[config.mk]
export PLATFORM = asap7
export DESIGN_NAME = suna_ctrl_flat
export DESIGN_NICKNAME = d
export VERILOG_FILES = /design/src/rtl/suna_pkg.sv /design/src/rtl/suna_ctrl_if.sv /design/src/rtl/suna_rr_arbiter.sv /design/src/rtl/suna_ctrl.sv /design/src/flat_wrapper.sv
export SDC_FILE = /design/constraint.sdc
export NUM_CORES = 1
export LEC_CHECK = 0
export BUFFER_PORTS_ARGS = -buffer_cell BUFx2_ASAP7_75t_R
export CORE_ASPECT_RATIO = 1.4
export CORE_MARGIN = 1
export CORE_UTILIZATION = 63
export CORNER = BC
export CTS_CLUSTER_SIZE = 20
export DETAILED_ROUTE_END_ITERATION = 10
export PLACE_DENSITY = 0.83
export SLEW_MARGIN = 15
export SYNTH_ARGS = -nofsm -noshare
export SYNTH_HDL_FRONTEND = slang
export SYNTH_SLANG_ARGS = --single-unit
export TNS_END_PERCENT = 20
[constraint.sdc]
# times in ps, capacitances in fF
create_clock -name clock -period 520 [get_ports clock]
set_clock_uncertainty 20 [all_clocks]
set_input_delay 52 -clock clock [delete_from_list [all_inputs] [get_ports clock]]
set_output_delay 52 -clock clock [all_outputs]
set_load 5 [all_outputs]
[src/rtl/suna_pkg.sv]
// Shared definitions for the alarm sequencer: FSM state encoding and default parameters.
// Latency: n/a (declarations only).
// Backpressure: n/a.
package suna_pkg;

  // Legacy-compatible state encoding
  typedef logic [1:0] state_t;
  localparam state_t ST_IDLE     = 2'd0;
  localparam state_t ST_RING_ON  = 2'd1;
  localparam state_t ST_RING_OFF = 2'd2;
  localparam state_t ST_COOLDOWN = 2'd3;

  // Production defaults
  localparam int DEF_N_REQ       = 4;
  localparam int DEF_TICK_DIV    = 25_000_000;
  localparam int DEF_RING_CYCLES = 10;
  localparam int DEF_GAP_TICKS   = 50_000_000;

endpackage

[src/rtl/suna_ctrl_if.sv]
// Request/ring bundle between timer/button logic (master) and the alarm sequencer (slave).
// Latency: n/a (wires only).
// Backpressure: none; requests are levels, dismiss is a single-cycle pulse.
interface suna_ctrl_if
  import suna_pkg::*;
#(
  parameter int N_REQ = DEF_N_REQ
);
  logic [N_REQ-1:0]         req;
  logic                     dismiss;
  logic                     ring;
  logic                     active;
  logic [N_REQ-1:0]         grant;
  logic [$clog2(N_REQ)-1:0] owner;

  modport master (output req, output dismiss, input ring, input active, input grant, input owner);
  modport slave  (input req, input dismiss, output ring, output active, output grant, output owner);
endinterface

[src/rtl/suna_rr_arbiter.sv]
// Round-robin pick among pending alarm sources, searching from the source after the last winner.
// Latency: purely combinational.
// Backpressure: none; result is only consumed when the sequencer is idle.
module suna_rr_arbiter
  import suna_pkg::*;
#(
  parameter int N_REQ = DEF_N_REQ
) (
  input  logic [N_REQ-1:0]         pending,
  input  logic [$clog2(N_REQ)-1:0] last,
  output logic [N_REQ-1:0]         win_onehot,
  output logic [$clog2(N_REQ)-1:0] win_idx,
  output logic                     win_vld
);

  // First pending source at offsets 1..N_REQ from last; last itself is checked last
  always_comb begin
    win_onehot = '0;
    win_idx    = '0;
    win_vld    = 1'b0;
    for (int k = 1; k <= N_REQ; k++) begin
      if (!win_vld && pending[(int'(last) + k) % N_REQ]) begin
        win_vld = 1'b1;
        win_idx = ($clog2(N_REQ))'((int'(last) + k) % N_REQ);
        win_onehot[(int'(last) + k) % N_REQ] = 1'b1;
      end
    end
  end

endmodule

[src/rtl/suna_ctrl.sv]
// Alarm sequencer: latches request edges, serves sources round-robin with an on/off ring cadence, then a quiet gap.
// Latency: req rise sampled at edge k -> ring/active/grant high after edge k+1 when idle.
// Backpressure: none; requests arriving mid-event stay pending until the sequencer returns to idle.
module suna_ctrl
  import suna_pkg::*;
#(
  parameter int N_REQ       = DEF_N_REQ,
  parameter int TICK_DIV    = DEF_TICK_DIV,
  parameter int RING_CYCLES = DEF_RING_CYCLES,
  parameter int GAP_TICKS   = DEF_GAP_TICKS
) (
  input logic        clock,
  input logic        reset,
  suna_ctrl_if.slave bus
);

  localparam int IW = $clog2(N_REQ);
  localparam int HW = $clog2(TICK_DIV);
  localparam int PW = $clog2(RING_CYCLES + 1);
  localparam int GW = $clog2(GAP_TICKS + 1);

  localparam logic [HW-1:0] HALF_LOAD = HW'(TICK_DIV - 1);
  localparam logic [PW-1:0] PER_LOAD  = PW'(RING_CYCLES);
  localparam logic [GW-1:0] GAP_LOAD  = GW'(GAP_TICKS - 1);
  localparam logic [IW-1:0] LAST_INIT = IW'(N_REQ - 1);

  state_t           state;
  logic [N_REQ-1:0] req_q;
  logic [N_REQ-1:0] rise;
  logic [N_REQ-1:0] pending;
  logic [N_REQ-1:0] clr_mask;
  logic [IW-1:0]    last;
  logic [IW-1:0]    owner_r;
  logic [N_REQ-1:0] grant_r;
  logic             ring_r;
  logic             active_r;
  logic [HW-1:0]    half_cnt;
  logic [PW-1:0]    per_cnt;
  logic [GW-1:0]    gap_cnt;
  logic [N_REQ-1:0] arb_win;
  logic [IW-1:0]    arb_idx;
  logic             arb_vld;
  logic             in_ring;
  logic             half_done;
  logic             ev_end;

  assign rise      = bus.req & ~req_q;
  assign in_ring   = (state == ST_RING_ON) || (state == ST_RING_OFF);
  assign half_done = (half_cnt == '0);
  // An event ends on dismiss, or when the last off half-period of the last cycle expires
  assign ev_end    = (in_ring && bus.dismiss) ||
                     ((state == ST_RING_OFF) && half_done && (per_cnt == PW'(1)));
  // grant_r is the one-hot of owner during an event, so it doubles as the clear mask
  assign clr_mask  = ev_end ? grant_r : '0;

  assign bus.ring   = ring_r;
  assign bus.active = active_r;
  assign bus.grant  = grant_r;
  assign bus.owner  = owner_r;

  suna_rr_arbiter #(.N_REQ(N_REQ)) u_arb (
    .pending    (pending),
    .last       (last),
    .win_onehot (arb_win),
    .win_idx    (arb_idx),
    .win_vld    (arb_vld)
  );

  // Request edge detect and pending flags; a new rise beats a same-cycle clear
  always_ff @(posedge clock or posedge reset) begin
    if (reset) begin
      req_q   <= '0;
      pending <= '0;
    end else begin
      req_q   <= bus.req;
      pending <= (pending & ~clr_mask) | rise;
    end
  end

  // Sequencer FSM with cadence/gap counters and registered outputs
  always_ff @(posedge clock or posedge reset) begin
    if (reset) begin
      state    <= ST_IDLE;
      ring_r   <= 1'b0;
      active_r <= 1'b0;
      grant_r  <= '0;
      owner_r  <= '0;
      last     <= LAST_INIT;
      half_cnt <= '0;
      per_cnt  <= '0;
      gap_cnt  <= '0;
    end else begin
      case (state)
        ST_IDLE: begin
          if (arb_vld) begin
            state    <= ST_RING_ON;
            ring_r   <= 1'b1;
            active_r <= 1'b1;
            grant_r  <= arb_win;
            owner_r  <= arb_idx;
            last     <= arb_idx;
            half_cnt <= HALF_LOAD;
            per_cnt  <= PER_LOAD;
          end
        end
        ST_RING_ON, ST_RING_OFF: begin
          if (ev_end) begin
            state    <= ST_COOLDOWN;
            ring_r   <= 1'b0;
            active_r <= 1'b0;
            grant_r  <= '0;
            gap_cnt  <= GAP_LOAD;
          end else if (half_done) begin
            half_cnt <= HALF_LOAD;
            if (state == ST_RING_ON) begin
              state  <= ST_RING_OFF;
              ring_r <= 1'b0;
            end else begin
              state   <= ST_RING_ON;
              ring_r  <= 1'b1;
              per_cnt <= per_cnt - PW'(1);
            end
          end else begin
            half_cnt <= half_cnt - HW'(1);
          end
        end
        ST_COOLDOWN: begin
          if (gap_cnt == '0) begin
            state <= ST_IDLE;
          end else begin
            gap_cnt <= gap_cnt - GW'(1);
          end
        end
        default: state <= ST_IDLE;
      endcase
    end
  end

endmodule

[src/flat_wrapper.sv]
// flat-port wrapper written by rule: the top's interface ports become plain ports
module suna_ctrl_flat import suna_pkg::*;
#(
  parameter int N_REQ       = DEF_N_REQ,
  parameter int TICK_DIV    = DEF_TICK_DIV,
  parameter int RING_CYCLES = DEF_RING_CYCLES,
  parameter int GAP_TICKS   = DEF_GAP_TICKS
)
  (clock, reset, bus_req, bus_dismiss, bus_ring, bus_active, bus_grant, bus_owner);
  suna_ctrl_if #(.N_REQ(N_REQ)) bus_i ();
  input logic clock;
  input logic reset;
  input wire logic [$bits(bus_i.req)-1:0] bus_req;
  input wire logic [$bits(bus_i.dismiss)-1:0] bus_dismiss;
  output wire logic [$bits(bus_i.ring)-1:0] bus_ring;
  output wire logic [$bits(bus_i.active)-1:0] bus_active;
  output wire logic [$bits(bus_i.grant)-1:0] bus_grant;
  output wire logic [$bits(bus_i.owner)-1:0] bus_owner;
  assign bus_i.req = bus_req;
  assign bus_i.dismiss = bus_dismiss;
  assign bus_ring = bus_i.ring;
  assign bus_active = bus_i.active;
  assign bus_grant = bus_i.grant;
  assign bus_owner = bus_i.owner;
  suna_ctrl #(.N_REQ(N_REQ), .TICK_DIV(TICK_DIV), .RING_CYCLES(RING_CYCLES), .GAP_TICKS(GAP_TICKS)) u_core (.clock(clock), .reset(reset), .bus(bus_i));
endmodule
# ---- After elaboration in Yosys (flattened, before gate mapping)
# Cells that the tools add are included.
dict set report word_totals {
  ff_bits 75
  in_bits 7
  elab_cells 143
  out_inout_bits 8
}
dict set report classes {
  n_addsub 7
  n_bitwise 12
  n_eq_ne 12
  mux 61
  reduce_logical 32
  n_lt_le_gt_ge 8
}
# op n
set ops {}
lappend ops {{$mux 25} 3}
lappend ops {{$mux 26} 2}
lappend ops {{$pmux 26 s2} 1}
lappend ops {{$pmux 25 s2} 1}
lappend ops {{$mux 4} 11}
lappend ops {{$logic_not 26->1} 1}
lappend ops {{$sub 26x1->26 const B} 1}
lappend ops {{$logic_not 25->1} 1}
lappend ops {{$sub 25x1->25 const B} 1}
lappend ops {{$mux 1} 21}
lappend ops {{$mux 2} 9}
lappend ops {{$lt 3x4->1 const B} 4}
lappend ops {{$or 4x4->4} 4}
lappend ops {{$pmux 4 s2} 2}
lappend ops {{$reduce_and 3->1} 5}
lappend ops {{$ge 3x1->1 const B} 4}
lappend ops {{$logic_and 1x1->1} 10}
lappend ops {{$reduce_or 2->1} 5}
lappend ops {{$and 4x4->4} 2}
lappend ops {{$bmux 1 s2} 4}
lappend ops {{$demux 1 s2} 4}
lappend ops {{$ne 2x1->1 const B} 4}
lappend ops {{$not 4->4} 2}
lappend ops {{$ne 2x2->1 const B} 3}
lappend ops {{other kinds (16)} 27}

# ---- Depth between registers and ports, before layout
# Gate-level depths: netlist (run 1).
dict set report depth {
  ltp_word 18
  mapped_depth 10
  depth_no_buf 6
}

# ---- Cells and area by module
# A second synthesis (run 1) with hierarchy kept.
dict set report unflattened {
  hier_cells 469
  area_unflattened_um2 66.878
}
# module area_each_um2 seq_area_each_um2 cells_each instances
set by_module_without_submodules {}
lappend by_module_without_submodules {suna_ctrl 63.598 28.431 436 1}
lappend by_module_without_submodules {suna_rr_arbiter 3.280 0.000 33 1}

# ---- Worst setup path before layout (run 1)
# Ideal clock, no wire load.
dict set report synth_path {
  path_kind {reg2reg}
  startpoint {register u_core.half_cnt[12]}
  endpoint {register u_core.per_cnt[1]}
  path_buffers 1
  stages_incl_launch_ff 8
  t_required_ps 485.2
  synth_period_minus_slack_ps 257.7
  setup_time_ps 14.8
  t_arrival_ps 222.9
  path_slack_ps 262.3
  cell_sequence {DFFASRHQNx1 AND5x1 AND3x4 AO31x2 AO21x1 BUFx3 AND4x1 OA211x2}
}
dict set report synth_via {
  elab_chain_cells 6
}
# element line_no
set synth_lines {}
lappend synth_lines {{from (decl)} suna_ctrl.sv:37} ;# logic [HW-1:0] half_cnt;
lappend synth_lines {{from (signal assigned)} suna_ctrl.sv:124} ;# half_cnt <= half_cnt - HW'(1);
lappend synth_lines {{$logic_not 25->1 (*)} suna_ctrl.sv:49} ;# assign half_done = (half_cnt == '0);
lappend synth_lines {{$logic_and 1x1->1 (2 in series)} suna_ctrl.sv:52} ;# ((state == ST_RING_OFF) && half_done && (per_cnt == PW'(1)));
lappend synth_lines {{$logic_or 1x1->1} suna_ctrl.sv:51} ;# assign ev_end = (in_ring && bus.dismiss) ||
lappend synth_lines {{$ne 2x2->1 (no line)} -}
lappend synth_lines {{$reduce_and 5->1 (no line) (*)} -}
lappend synth_lines {{to (signal assigned)} suna_ctrl.sv:121} ;# per_cnt <= per_cnt - PW'(1);
lappend synth_lines {{to (decl)} suna_ctrl.sv:38} ;# logic [PW-1:0] per_cnt;
# Every way passes the cells marked *; elsewhere a longest branch is shown, timed or not.
# A chain may end at the register's enable or synchronous reset.

# ---- Worst setup path in the final report (run 1)
dict set report layout_path {
  startpoint {register u_core.half_cnt[0]}
  endpoint {register u_core.half_cnt[12]}
}
dict set report layout_via {
  elab_chain_cells 6
}
# element
set layout_lines {}
lappend layout_lines {{parallel branches: the longest is 6 deep, another holds $sub 25x1->25}}
# Several ways; the timed one is not identified. The select of a mux whose other input is x is not followed.

==> results of run 1 <==
worst max path at each step:
| stage | endpoint | cells after the start | startpoint | slack [ps] |
|---|---|---|---|---|
| 2_1_floorplan | u_core.last[0] | 1 | reset | 250 |
| 5_1_grt | u_core.half_cnt[12] | 6 | u_core.half_cnt[0] | 203 |
| 4_1_cts | u_core.half_cnt[12] | 6 | u_core.half_cnt[0] | 214 |
| 6_report | u_core.half_cnt[12] | 6 | u_core.half_cnt[0] | 209 |
| 3_3_place_gp | u_core.half_cnt[12] | 6 | u_core.half_cnt[0] | 219 |
| 3_5_place_dp | u_core.half_cnt[14] | 6 | u_core.half_cnt[0] | 216 |
per-stage QoR:
| stage | hold slack, ps | setup WS, ps | util, % | std cells |
|---|---|---|---|---|
| floorplan | 16.9 | 250 | - | 518 |
| global placement | 18.0 | 219 | 70.3 | 599 |
| detailed placement | 18.6 | 216 | 70.3 | 599 |
| CTS | 6.52 | 214 | 72.6 | 621 |
| global route | 5.34 | 203 | 72.6 | 621 |
| finish | 7.43 | 209 | 72.6 | 621 |
layout make-up:
type	instances	area (µm²)	area share, %
Inverter	54	2.38	3.33
Sequential cell	75	28.4	39.8
Multi-Input combinational cell	294	31.5	44.0
Tap cell	86	2.51	3.51
Clock inverter	1	0.0729	0.102
Tie cell	75	3.28	4.59
Timing Repair Buffer	23	1.69	2.37
Clock buffer	13	1.63	2.29
worst max-delay path, stage by stage (launching register included):
cell                     delay [ps]
DFFASRHQNx1_ASAP7_75t_R          59
AND4x1_ASAP7_75t_R               48
NAND2x2_ASAP7_75t_R              13
OR4x1_ASAP7_75t_R                50
AND4x2_ASAP7_75t_R               48
OA211x2_ASAP7_75t_R              46
OR2x2_ASAP7_75t_R                17
cell usage in the layout (no fill, tap or decap), types with 6 or more instances in the layout:
| cell | count |
|---|---|
| DFFASRHQNx1_ASAP7_75t_R | 75 |
| TIEHIx1_ASAP7_75t_R | 75 |
| INVx1_ASAP7_75t_R | 53 |
| AO21x1_ASAP7_75t_R | 38 |
| AND3x1_ASAP7_75t_R | 34 |
| AOI21x1_ASAP7_75t_R | 31 |
| AND4x1_ASAP7_75t_R | 24 |
| BUFx2_ASAP7_75t_R | 23 |
| OAI21x1_ASAP7_75t_R | 20 |
| OA21x2_ASAP7_75t_R | 20 |
| NAND2x1_ASAP7_75t_R | 19 |
| AND2x2_ASAP7_75t_R | 17 |
| OR3x1_ASAP7_75t_R | 12 |
| NOR2x1_ASAP7_75t_R | 11 |
| BUFx4_ASAP7_75t_R | 9 |
| OR2x2_ASAP7_75t_R | 7 |
| OA211x2_ASAP7_75t_R | 7 |
| OR4x1_ASAP7_75t_R | 6 |
| AOI22x1_ASAP7_75t_R | 6 |
power by group through the flow:
stage	Combinational, mW	Sequential, mW	Clock (mW)
6_report	0.0136	0.162	0.151
4_1_cts	0.0133	0.162	0.152
3_3_place_gp	0.0119	0.166	0
2_1_floorplan	0.00936	0.167	0
3_5_place_dp	0.0120	0.166	0
5_1_grt	0.0145	0.162	0.158
flip-flops by register name, summed over array words and instances (netlist names):
name / flops
u_core.bus.active: 1
u_core.bus.grant: 4
u_core.bus.owner: 2
u_core.bus.ring: 1
u_core.gap_cnt: 26
u_core.half_cnt: 25
u_core.last: 2
u_core.pending: 4
u_core.per_cnt: 4
u_core.req_q: 4
u_core.state: 2
layer usage:
layer | share of wire [%] | vias up | GRT usage, %
M1 | - | 1671 | -
M2 | 32 | 2533 | 19.3
M3 | 58 | 237 | 22.6
M4 | 6.8 | 36 | 1.68
M5 | 3.0 | 0 | 3.51
M6 | 0 | 0 | 0
M7 | 0 | - | 0
logic make-up (layout without fill, tap and decap cells):
group	after synthesis	count (layout)	synth area share, %
xor gates and xnor gates	6	6	1.50
other	1	75	0.0681
buffers and inverters	74	91	6.65
DFF	75	75	44.3
AOI/OAI and AO/OA	145	145	25.7
and+or+nand+nor	143	143	21.8
timing repair:
item | in CTS | in global routing
hold buffers | 8 | 0
resized for setup | 0 | 0
endpoints found under the hold margin | 8 | 0
==> results.rst, run 1 <==
.. list-table::
   :header-rows: 1

   * - Metric
     - Value
   * - Dominant cell by count in the synthesized netlist
     - DFFASRHQNx1_ASAP7_75t_R
   * - Async set-reset flop share out of synthesis
     - 100%
   * - Per-cell via count in the routed design
     - between 7 and 8
   * - Worst min-delay path startpoint
     - bus_req[0]
   * - Crit Path Category
     - reg2reg
   * - Max Slew Vio Count
     - 0
   * - Largest area contributor in the netlist
     - DFFASRHQNx1_ASAP7_75t_R
   * - Setup repair after global routing missed its margin
     - no
   * - Area growth from synthesis to final layout
     - 11.3%
   * - Wire length of the first global-routing pass
     - between 1500 and 2000 µm
   * - Synthesized area
     - between 60 and 70 µm²
   * - Number of CTS-inserted buffers
     - 9
   * - Class of the tightest hold or removal check
     - in2reg
   * - PnR Total Power
     - about 330 µW
   * - FP Rows
     - 43
   * - Pwr dens
     - about 4600 nW/µm²
   * - CTS tree
     - done
   * - Most numerous cell types in the synthesized netlist
     - 75 x DFFASRHQNx1_ASAP7_75t_R, 54 x INVx1_ASAP7_75t_R, 38 x AO21x1_ASAP7_75t_R
   * - Number of synthesized register bits
     - 75
   * - Standby leakage power
     - 40.5 nW
   * - Normalized max-slew margin
     - between 40% and 50%
   * - Final hold viol count
     - 0
   * - Number of warnings reported in the yosys synthesis log
     - 1
   * - Switch share
     - approximately a quarter
   * - Die height
     - 13.9 µm
   * - Endpoint with the worst hold slack
     - u_core.req_q[0]
   * - Crit path max fanout
     - 20
   * - Arr. time, crit path
     - between 300 and 400 ps
   * - Shortest period the worst path allows
     - around 310 ps
   * - Die Outline Area
     - between 100 and 150 µm²
   * - Number of nets at the end of the flow
     - ~540
   * - Setup TNS Final
     - 0 ps
   * - Pin count of the biggest net entering global routing
     - 48
   * - # fillers
     - 480
   * - Area inside the core boundary
     - approximately 98 µm²
   * - Fraction of post-synthesis cell area in the top cell type by area
     - about 44%
   * - Total net switching power
     - just over 80 µW
   * - Gate count after technology mapping
     - around 440
   * - Ratio of cells with drive above 1 in the final layout
     - approximately a fifth
   * - Total non-filler cell area in the finished layout
     - ~71 µm²
   * - Sequential area share after synthesis
     - ~44%
   * - M2 wire length
     - about 360 µm
   * - Maximum level of the CTS H-tree
     - 3
   * - Weighted congestion at the end of routability-driven global placement
     - between 0.5 and 0.6
   * - Worst IR Drop VDD
     - between 2 and 2.5 mV
   * - Clock tree root buffer cell
     - BUFx4_ASAP7_75t_R
   * - All-layer global routing usage
     - 9.77%
   * - Overall routed net length
     - 1140 µm
   * - HPWL after DPL
     - 816 µm
   * - Required time worst endpoint
     - ~540 ps
   * - CTS clock-pin slew for the worst setup and hold paths
     - between 15 and 20 ps
   * - WL M3
     - 659 µm
   * - Reg2Reg Capture Point
     - u_core.half_cnt[12]
   * - Buffer depth of the longest clock path
     - 2
   * - Post-detailed-route wirelength per cell
     - about 1.8 µm
   * - Internal reg-to-reg setup slack
     - 209 ps
   * - Clock network power share
     - 46.2%
   * - CTS sink cnt
     - 75
   * - Largest cells by area after synthesis
     - DFFASRHQNx1_ASAP7_75t_R 44%, AOI21x1_ASAP7_75t_R 5.6%, AO21x1_ASAP7_75t_R 5.2%
   * - Most used flip-flop cell after synthesis
     - DFFASRHQNx1_ASAP7_75t_R
   * - Combinational share of power
     - under 10%
   * - Ant. Diodes
     - 0
   * - CP startpoint kind
     - register
   * - Drt initial violations
     - between 150 and 200
   * - Endpoints failing setup
     - 0
   * - Cell internal power dissipation
     - roughly 240 µW
   * - Cells on worst reg2reg path
     - 6
   * - Number of port buffers
     - 14
   * - Synth unique cells
     - 37
   * - Starting density of the core
     - about two thirds
   * - Worst slew pin tran
     - 169 ps
   * - Max-capacitance violation count
     - 0
   * - Number of setup buffers added after CTS
     - 0
   * - Initial DRT Pass Iterations
     - 4
   * - Overall die width
     - 10.5 µm
   * - Worst Hold Path Cells
     - 3
   * - Portion of total power attributed to sequential cells
     - 49.6%
   * - Number of global-route vias before repair
     - around 4.2k
   * - DRC violation count after routing
     - 0
   * - F_max
     - about 3200 MHz
   * - GR Overflow Total
     - 0
   * - Status
     - completed
   * - Total M4 wirelength after detailed routing
     - 77 µm
   * - Final worst-path cycle share
     - 59.8%
   * - Mapped Avg Cell Area
     - 0.145 µm²
   * - Vias
     - ~4.5k
   * - I/O Pins
     - 15
   * - Placement-stage cell area
     - just under 70 µm²
   * - Number of antenna-violating nets in the routed design
     - 0
   * - Clk Latency, worst-skew pair
     - ~47 ps
   * - Crit end category
     - register
   * - Start of the worst register-to-register path
     - u_core.half_cnt[0]
(Power assumes the default switching activity.)
==> run 2, diff against run 1 <==
- CORE_UTILIZATION: 63 -> 56
- PLACE_DENSITY: 0.83 -> 0.78
- clock period: 520 -> 270 ps (I/O delays scaled with it)
==> run 2 against run 1 <==
Cell area up 6.7%. Register-to-register slack worse by 200 ps. Sequential power up 92%. Global-route usage down 0.40 points. Worst hold slack worse by 1.7 ps. Die area up 10%. Wire length up 4.3%.
==> results.rst, run 2 (synthesized netlist as in run 1, its figures left out) <==
.. list-table::
   :header-rows: 1

   * - Metric
     - Value
   * - Worst slew pin tran
     - 127 ps
   * - Largest register by flop count
     - u_core.gap_cnt
   * - Pin count of the biggest net entering global routing
     - 39
   * - M3 track utilization from global routing
     - between 20% and 30%
   * - Area inside the core boundary
     - 112 µm²
   * - Drt initial violations
     - roughly 130
   * - Number of flip-flops in the largest register
     - 26
   * - Die height
     - ~15 µm
   * - Endpoints failing setup
     - 0
   * - Final hold viol count
     - 0
   * - Standby leakage power
     - roughly 46 nW
   * - Crit Path Category
     - reg2reg
   * - Ant. Diodes
     - 0
   * - CTS sink cnt
     - 75
   * - Number of antenna-violating nets in the routed design
     - 0
   * - Crit path max fanout
     - 12
   * - Initial DRT Pass Iterations
     - 4
   * - Overall die width
     - about 11 µm
   * - Final worst-path cycle share
     - between 90% and 100%
   * - Weighted congestion at the end of routability-driven global placement
     - approximately 0.58
   * - Placement-stage cell area
     - between 70 and 80 µm²
   * - Clk Latency, worst-skew pair
     - between 40 and 50 ps
   * - DRC violation count after routing
     - 0
   * - Worst IR Drop VDD
     - 3.03 mV
   * - Setup repair after global routing missed its margin
     - no
   * - Required time worst endpoint
     - roughly 280 ps
   * - GR Overflow Total
     - 0
   * - Post-detailed-route wirelength per cell
     - around 1.7 µm
   * - CP startpoint kind
     - register
   * - HPWL after DPL
     - 876 µm
   * - Crit end category
     - register
   * - Registers with the most flip-flops
     - u_core.gap_cnt (26), u_core.half_cnt (25)
   * - Die Outline Area
     - ~160 µm²
   * - # fillers
     - between 500 and 600
   * - Normalized max-slew margin
     - roughly three fifths
   * - Pwr dens
     - a little over 8000 nW/µm²
   * - Per-cell via count in the routed design
     - slightly below 7
   * - Number of global-route vias before repair
     - between 4k and 5k
   * - F_max
     - about 3800 MHz
   * - Arr. time, crit path
     - between 200 and 300 ps
   * - Max-capacitance violation count
     - 0
   * - Overall routed net length
     - around 1200 µm
   * - All-layer global routing usage
     - 9.37%
   * - Ratio of cells with drive above 1 in the final layout
     - between 20% and 30%
   * - Status
     - completed
   * - Worst-case setup margin in the final layout
     - 6.37 ps
   * - Wire length of the first global-routing pass
     - about 2000 µm
   * - Leading cell types in the layout, fill and taps excluded
     - 75 x DFFASRHQNx1_ASAP7_75t_R, 75 x TIEHIx1_ASAP7_75t_R, 53 x INVx1_ASAP7_75t_R, 41 x BUFx3_ASAP7_75t_R, 38 x AO21x1_ASAP7_75t_R
   * - Class of the tightest hold or removal check
     - in2reg
   * - I/O Pins
     - 15
   * - Internal reg-to-reg setup slack
     - roughly 6.4 ps
   * - M2 capacity usage during global routing
     - around a fifth
   * - GRT Max-Usage Layer
     - M3
   * - Max Slew Vio Count
     - 0
   * - CTS tree
     - done
   * - Shortest period the worst path allows
     - around 260 ps
   * - Area growth from synthesis to final layout
     - 18.7%
   * - Number of port buffers
     - 14
   * - Clock tree root buffer cell
     - BUFx4_ASAP7_75t_R
   * - Maximum level of the CTS H-tree
     - 3
   * - DP Worst Slack
     - -4.83 ps
   * - Starting density of the core
     - between 50% and 60%
   * - Number of CTS-inserted buffers
     - 9
   * - CTS clock-pin slew for the worst setup and hold paths
     - 18 ps
   * - Total non-filler cell area in the finished layout
     - 76.2 µm²
   * - Number of nets at the end of the flow
     - roughly 590
   * - FP Rows
     - 46
   * - Buffer depth of the longest clock path
     - 2
   * - Vias
     - 4648
   * - Global-route M4 utilization
     - about 1.7%
run 2: changes by cell type in the layout (fill, tap and decap cells not counted):
| cell | before | now |
|---|---|---|
| BUFx3_ASAP7_75t_R | 1 | 41 |
| BUFx2_ASAP7_75t_R | 23 | 34 |
| BUFx6f_ASAP7_75t_R | 0 | 2 |
| BUFx8_ASAP7_75t_R | 1 | 0 |
| INVx3_ASAP7_75t_R | 1 | 2 |
| INVx5_ASAP7_75t_R | 0 | 1 |
| OR4x1_ASAP7_75t_R | 6 | 5 |
| OR4x2_ASAP7_75t_R | 0 | 1 |
run 2: cell type report:
class / instances / area (µm²) / area share (%)
repair buffers: 76 / 6.28 / 8.24
well taps: 92 / 2.68 / 3.52
clock buffers: 12 / 1.46 / 1.91
multi-input cells: 294 / 31.5 / 41.3
flip-flops and latches: 75 / 28.4 / 37.3
tie cells: 75 / 3.28 / 4.30
inverters: 54 / 2.38 / 3.12
clock inverters: 3 / 0.248 / 0.325
run 2: critical path, stage by stage (launching register included):
cell                     delay (ps)
DFFASRHQNx1_ASAP7_75t_R          44
AND5x1_ASAP7_75t_R               42
NAND3x1_ASAP7_75t_R              14
OR4x2_ASAP7_75t_R                45
AND4x2_ASAP7_75t_R               32
BUFx3_ASAP7_75t_R                27
AOI21x1_ASAP7_75t_R               9
AO21x1_ASAP7_75t_R               13
run 2: worst paths after layout:
check,from,endpoint,cells after the start
max,u_core.half_cnt[13],u_core.half_cnt[17],7
min,bus_req[3],u_core.req_q[3],5
max reg2reg,u_core.half_cnt[13],u_core.half_cnt[17],7
min reg2reg,u_core.bus.owner[1],u_core.bus.owner[1],1
max in group asynchronous,reset,u_core.half_cnt[12],5
min in group asynchronous,reset,u_core.bus.active,4
run 2: routing by layer:
| layer | part of all wire [%] | wire (µm) | vias up |
|---|---|---|---|
| M7 | 0 | 0 | - |
| M6 | 0 | 0 | 0 |
| M5 | 1.9 | 23 | 0 |
| M4 | 6.9 | 82 | 28 |
| M3 | 59 | 693 | 227 |
| M2 | 33 | 385 | 2614 |
| M1 | - | - | 1779 |
run 2: where the power goes:
group / internal [mW] / switching [mW]
sequential: 0.310 / 0.000474
clock: 0.141 / 0.149
combinational: 0.00834 / 0.0222
run 2: stage by stage:
step | TNS (ps) | cells | util [%] | hold WS (ps) | total power [mW]
floorplan | 0 | 518 | - | -2.97 | 0.340
global placement | -2.28 | 644 | 65.0 | 9.08 | 0.344
detailed placement | -11.4 | 644 | 65.0 | 9.13 | 0.344
CTS | 0 | 681 | 68.1 | 3.29 | 0.632
global route | 0 | 681 | 68.1 | 2.36 | 0.648
finish | 0 | 681 | 68.1 | 5.72 | 0.631
run 2: what timing repair did:
action                                 CTS  global route
resized for setup                        0             1
hold buffers                            19             0
endpoints found under the hold margin   43             0
pin swaps                                1             0
gates cloned                             0             0
setup buffers                            3             0
setup endpoints to repair                6             9
==> run 3, diff against run 2 <==
- REMOVE_ABC_BUFFERS: default -> 1
==> run 3 against run 2 <==
Maximum frequency is 1.3% higher. Sequential cell count stayed put. Wire length is 0.51% higher. Clock power is 4% lower. Largest cell class unchanged. Combinational power hardly changed. Power is 2.1% lower. Utilization is 1.1 points higher. Global-route usage is 0.067 points lower. First-iteration DRC count is 7.0% lower.
==> results.rst, run 3 (synthesized netlist as in run 1, its figures left out) <==
.. list-table::
   :header-rows: 1

   * - Metric
     - Value
   * - CTS clock-pin slew for the worst setup and hold paths
     - 22 ps
   * - Clock tree root buffer cell
     - BUFx4_ASAP7_75t_R
   * - Arr. time, crit path
     - about 280 ps
   * - Final worst-path cycle share
     - between 90% and 100%
   * - Worst hold-check slack
     - ~4.2 ps
   * - Initial DRT Pass Iterations
     - 4
   * - CTS sink cnt
     - 75
   * - Overall routed net length
     - 1190 µm
   * - I/O Pins
     - 15
   * - Number of global-route vias before repair
     - roughly 4.5k
   * - Standby leakage power
     - roughly 47 nW
   * - Critical Path Slowest Stage Cell
     - DFFASRHQNx1_ASAP7_75t_R
   * - Reg2Reg Capture Point
     - u_core.per_cnt[3]
   * - Area growth from synthesis to final layout
     - 20.6%
   * - Status
     - completed
   * - Cell Count, Final, Fillers Out
     - around 690
   * - Cells on worst reg2reg path
     - 7
   * - Ratio of cells with drive above 1 in the final layout
     - around 29%
   * - Buffer depth of the longest clock path
     - 2
   * - Largest register by flop count
     - u_core.gap_cnt
   * - Post-detailed-route wirelength per cell
     - between 1.5 and 2 µm
   * - Final core utilization
     - between 60% and 70%
   * - Slowest Stage Delay on Critical Path
     - 45 ps
   * - Ant. Diodes
     - 0
   * - Worst IR Drop VDD
     - roughly 2.8 mV
   * - Starting density of the core
     - approximately 57%
   * - # fillers
     - 569
   * - Number of antenna-violating nets in the routed design
     - 0
   * - Number of port buffers
     - 14
   * - Start of the worst register-to-register path
     - u_core.half_cnt[12]
   * - Internal reg-to-reg setup slack
     - ~9.6 ps
   * - Pin count of the biggest net entering global routing
     - 42
   * - DRC violation count after routing
     - 0
   * - Drt initial violations
     - around 120
   * - Class of the tightest hold or removal check
     - in2reg
   * - Normalized max-slew margin
     - about three fifths
   * - Pwr dens
     - about 8000 nW/µm²
   * - Crit path max fanout
     - 10
   * - Weighted congestion at the end of routability-driven global placement
     - roughly 0.55
   * - Vias
     - roughly 4.7k
   * - CTS tree
     - done
   * - All-layer global routing usage
     - under 10%
   * - PnR Total Power
     - approximately 600 µW
   * - Area occupied by multi-input gates
     - about 31 µm²
   * - Crit Path Category
     - reg2reg
   * - Final hold viol count
     - 0
   * - Die height
     - approximately 15 µm
   * - Cells traversed along the worst timing path
     - AND5x1, NAND3x1, OR4x2, BUFx3, AND2x4, AND4x1, OA211x2
   * - Number of nets at the end of the flow
     - around 600
   * - Number of instances in the placed design
     - between 600 and 700
   * - Number of flip-flops in the largest register
     - 26
   * - Launch point of the critical path
     - u_core.half_cnt[12]
   * - Leading cell types in the layout, fill and taps excluded
     - 75 x DFFASRHQNx1_ASAP7_75t_R, 75 x TIEHIx1_ASAP7_75t_R, 53 x INVx1_ASAP7_75t_R, 49 x BUFx3_ASAP7_75t_R, 38 x AO21x1_ASAP7_75t_R
   * - Setup repair after global routing missed its margin
     - no
   * - F_max
     - roughly 3800 MHz
   * - Max-capacitance violation count
     - 0
   * - Endpoints failing setup
     - 0
   * - Area inside the core boundary
     - approximately 110 µm²
   * - Shortest period the worst path allows
     - between 200 and 300 ps
   * - Worst slew pin tran
     - ~120 ps
   * - GR Overflow Total
     - 0
   * - Setup TNS Final
     - 0 ps
   * - Maximum level of the CTS H-tree
     - 3
   * - Required time worst endpoint
     - around 300 ps
   * - Overall die width
     - roughly 11 µm
   * - HPWL after DPL
     - just under 900 µm
   * - Per-cell via count in the routed design
     - just under 7
   * - Crit end category
     - register
   * - Total area of sequential cells
     - around 28 µm²
   * - Clk Latency, worst-skew pair
     - roughly 49 ps
   * - Worst Setup EP
     - u_core.per_cnt[3]
   * - CP startpoint kind
     - register
   * - Number of CTS-inserted buffers
     - 9
   * - FP Rows
     - between 40 and 50
   * - Wire length of the first global-routing pass
     - roughly 2000 µm
   * - Max Slew Vio Count
     - 0
   * - Die Outline Area
     - around 160 µm²
   * - Registers with the most flip-flops
     - u_core.gap_cnt (26), u_core.half_cnt (25)
==> run 3: changes by cell type in the layout (fill, tap and decap cells not counted) <==
cell | before | now
BUFx3_ASAP7_75t_R | 41 | 49
BUFx12_ASAP7_75t_R | 2 | 0
CKINVDCx5p33_ASAP7_75t_R | 0 | 2
INVx3_ASAP7_75t_R | 2 | 0
INVx4_ASAP7_75t_R | 0 | 2
INVx5_ASAP7_75t_R | 1 | 3
BUFx2_ASAP7_75t_R | 34 | 33
BUFx6f_ASAP7_75t_R | 2 | 3
==> run 3: cell type report <==
cell class | count | area share (%)
Multi-Input combinational cell | 294 | 40.7
Sequential cell | 75 | 36.7
Timing Repair Buffer | 85 | 9.21
Tie cell | 75 | 4.24
Tap cell | 92 | 3.47
Inverter | 54 | 3.07
Clock inverter | 7 | 1.45
Clock buffer | 9 | 1.19
==> run 3: worst min path at each step <==
| stage | start | end | cells after the start |
|---|---|---|---|
| 6_report | bus_req[0] | u_core.req_q[0] | 5 |
| 5_1_grt | bus_req[2] | u_core.req_q[2] | 5 |
| 4_1_cts | bus_req[2] | u_core.req_q[2] | 5 |
| 3_5_place_dp | bus_req[2] | u_core.req_q[2] | 1 |
| 3_3_place_gp | bus_req[2] | u_core.req_q[2] | 1 |
| 2_1_floorplan | bus_req[0] | u_core.req_q[0] | 0 |
==> run 3: what timing repair did <==
action                     in CTS  in global routing
setup buffers                   0                  3
setup endpoints to repair       0                 11
hold endpoints to repair       43                  0
hold buffers                   19                  0
gates resized for setup         0                  1
==> run 3: power by group <==
group	total, mW	internal [mW]	switching [mW]	leakage [nW]
Sequential	0.310	0.309	0.000489	8.93
Clock	0.277	0.101	0.176	1.25
Combinational	0.0306	0.00829	0.0223	37.0
==> run 3: worst max-delay path: cells and delay by family, from the launching register on <==
kind / cells / cell delay (ps)
and+or+nand+nor: 5 / 141
DFF: 1 / 45
buffers and inverters: 1 / 20
AOI/OAI and AO/OA: 1 / 27
==> run 3: metrics by stage <==
step           instance area (µm²)  setup slack (ps)
6_report                      77.4              9.64
4_1_cts                       77.1              6.50
3_5_place_dp                  73.7              9.26
2_1_floorplan                 65.5             -16.9
3_3_place_gp                  73.7              12.7
5_1_grt                       77.4              5.13
==> run 3: metal layers <==
| metal | track usage (%) | vias to the layer above | routed length [µm] |
|---|---|---|---|
| M1 | - | 1797 | - |
| M3 | 21.9 | 259 | 688 |
| M2 | 18.7 | 2608 | 387 |
| M5 | 2.08 | 0 | 23 |
| M6 | 0 | 0 | 0 |
| M4 | 2.16 | 24 | 91 |
| M7 | 0 | - | 0 |
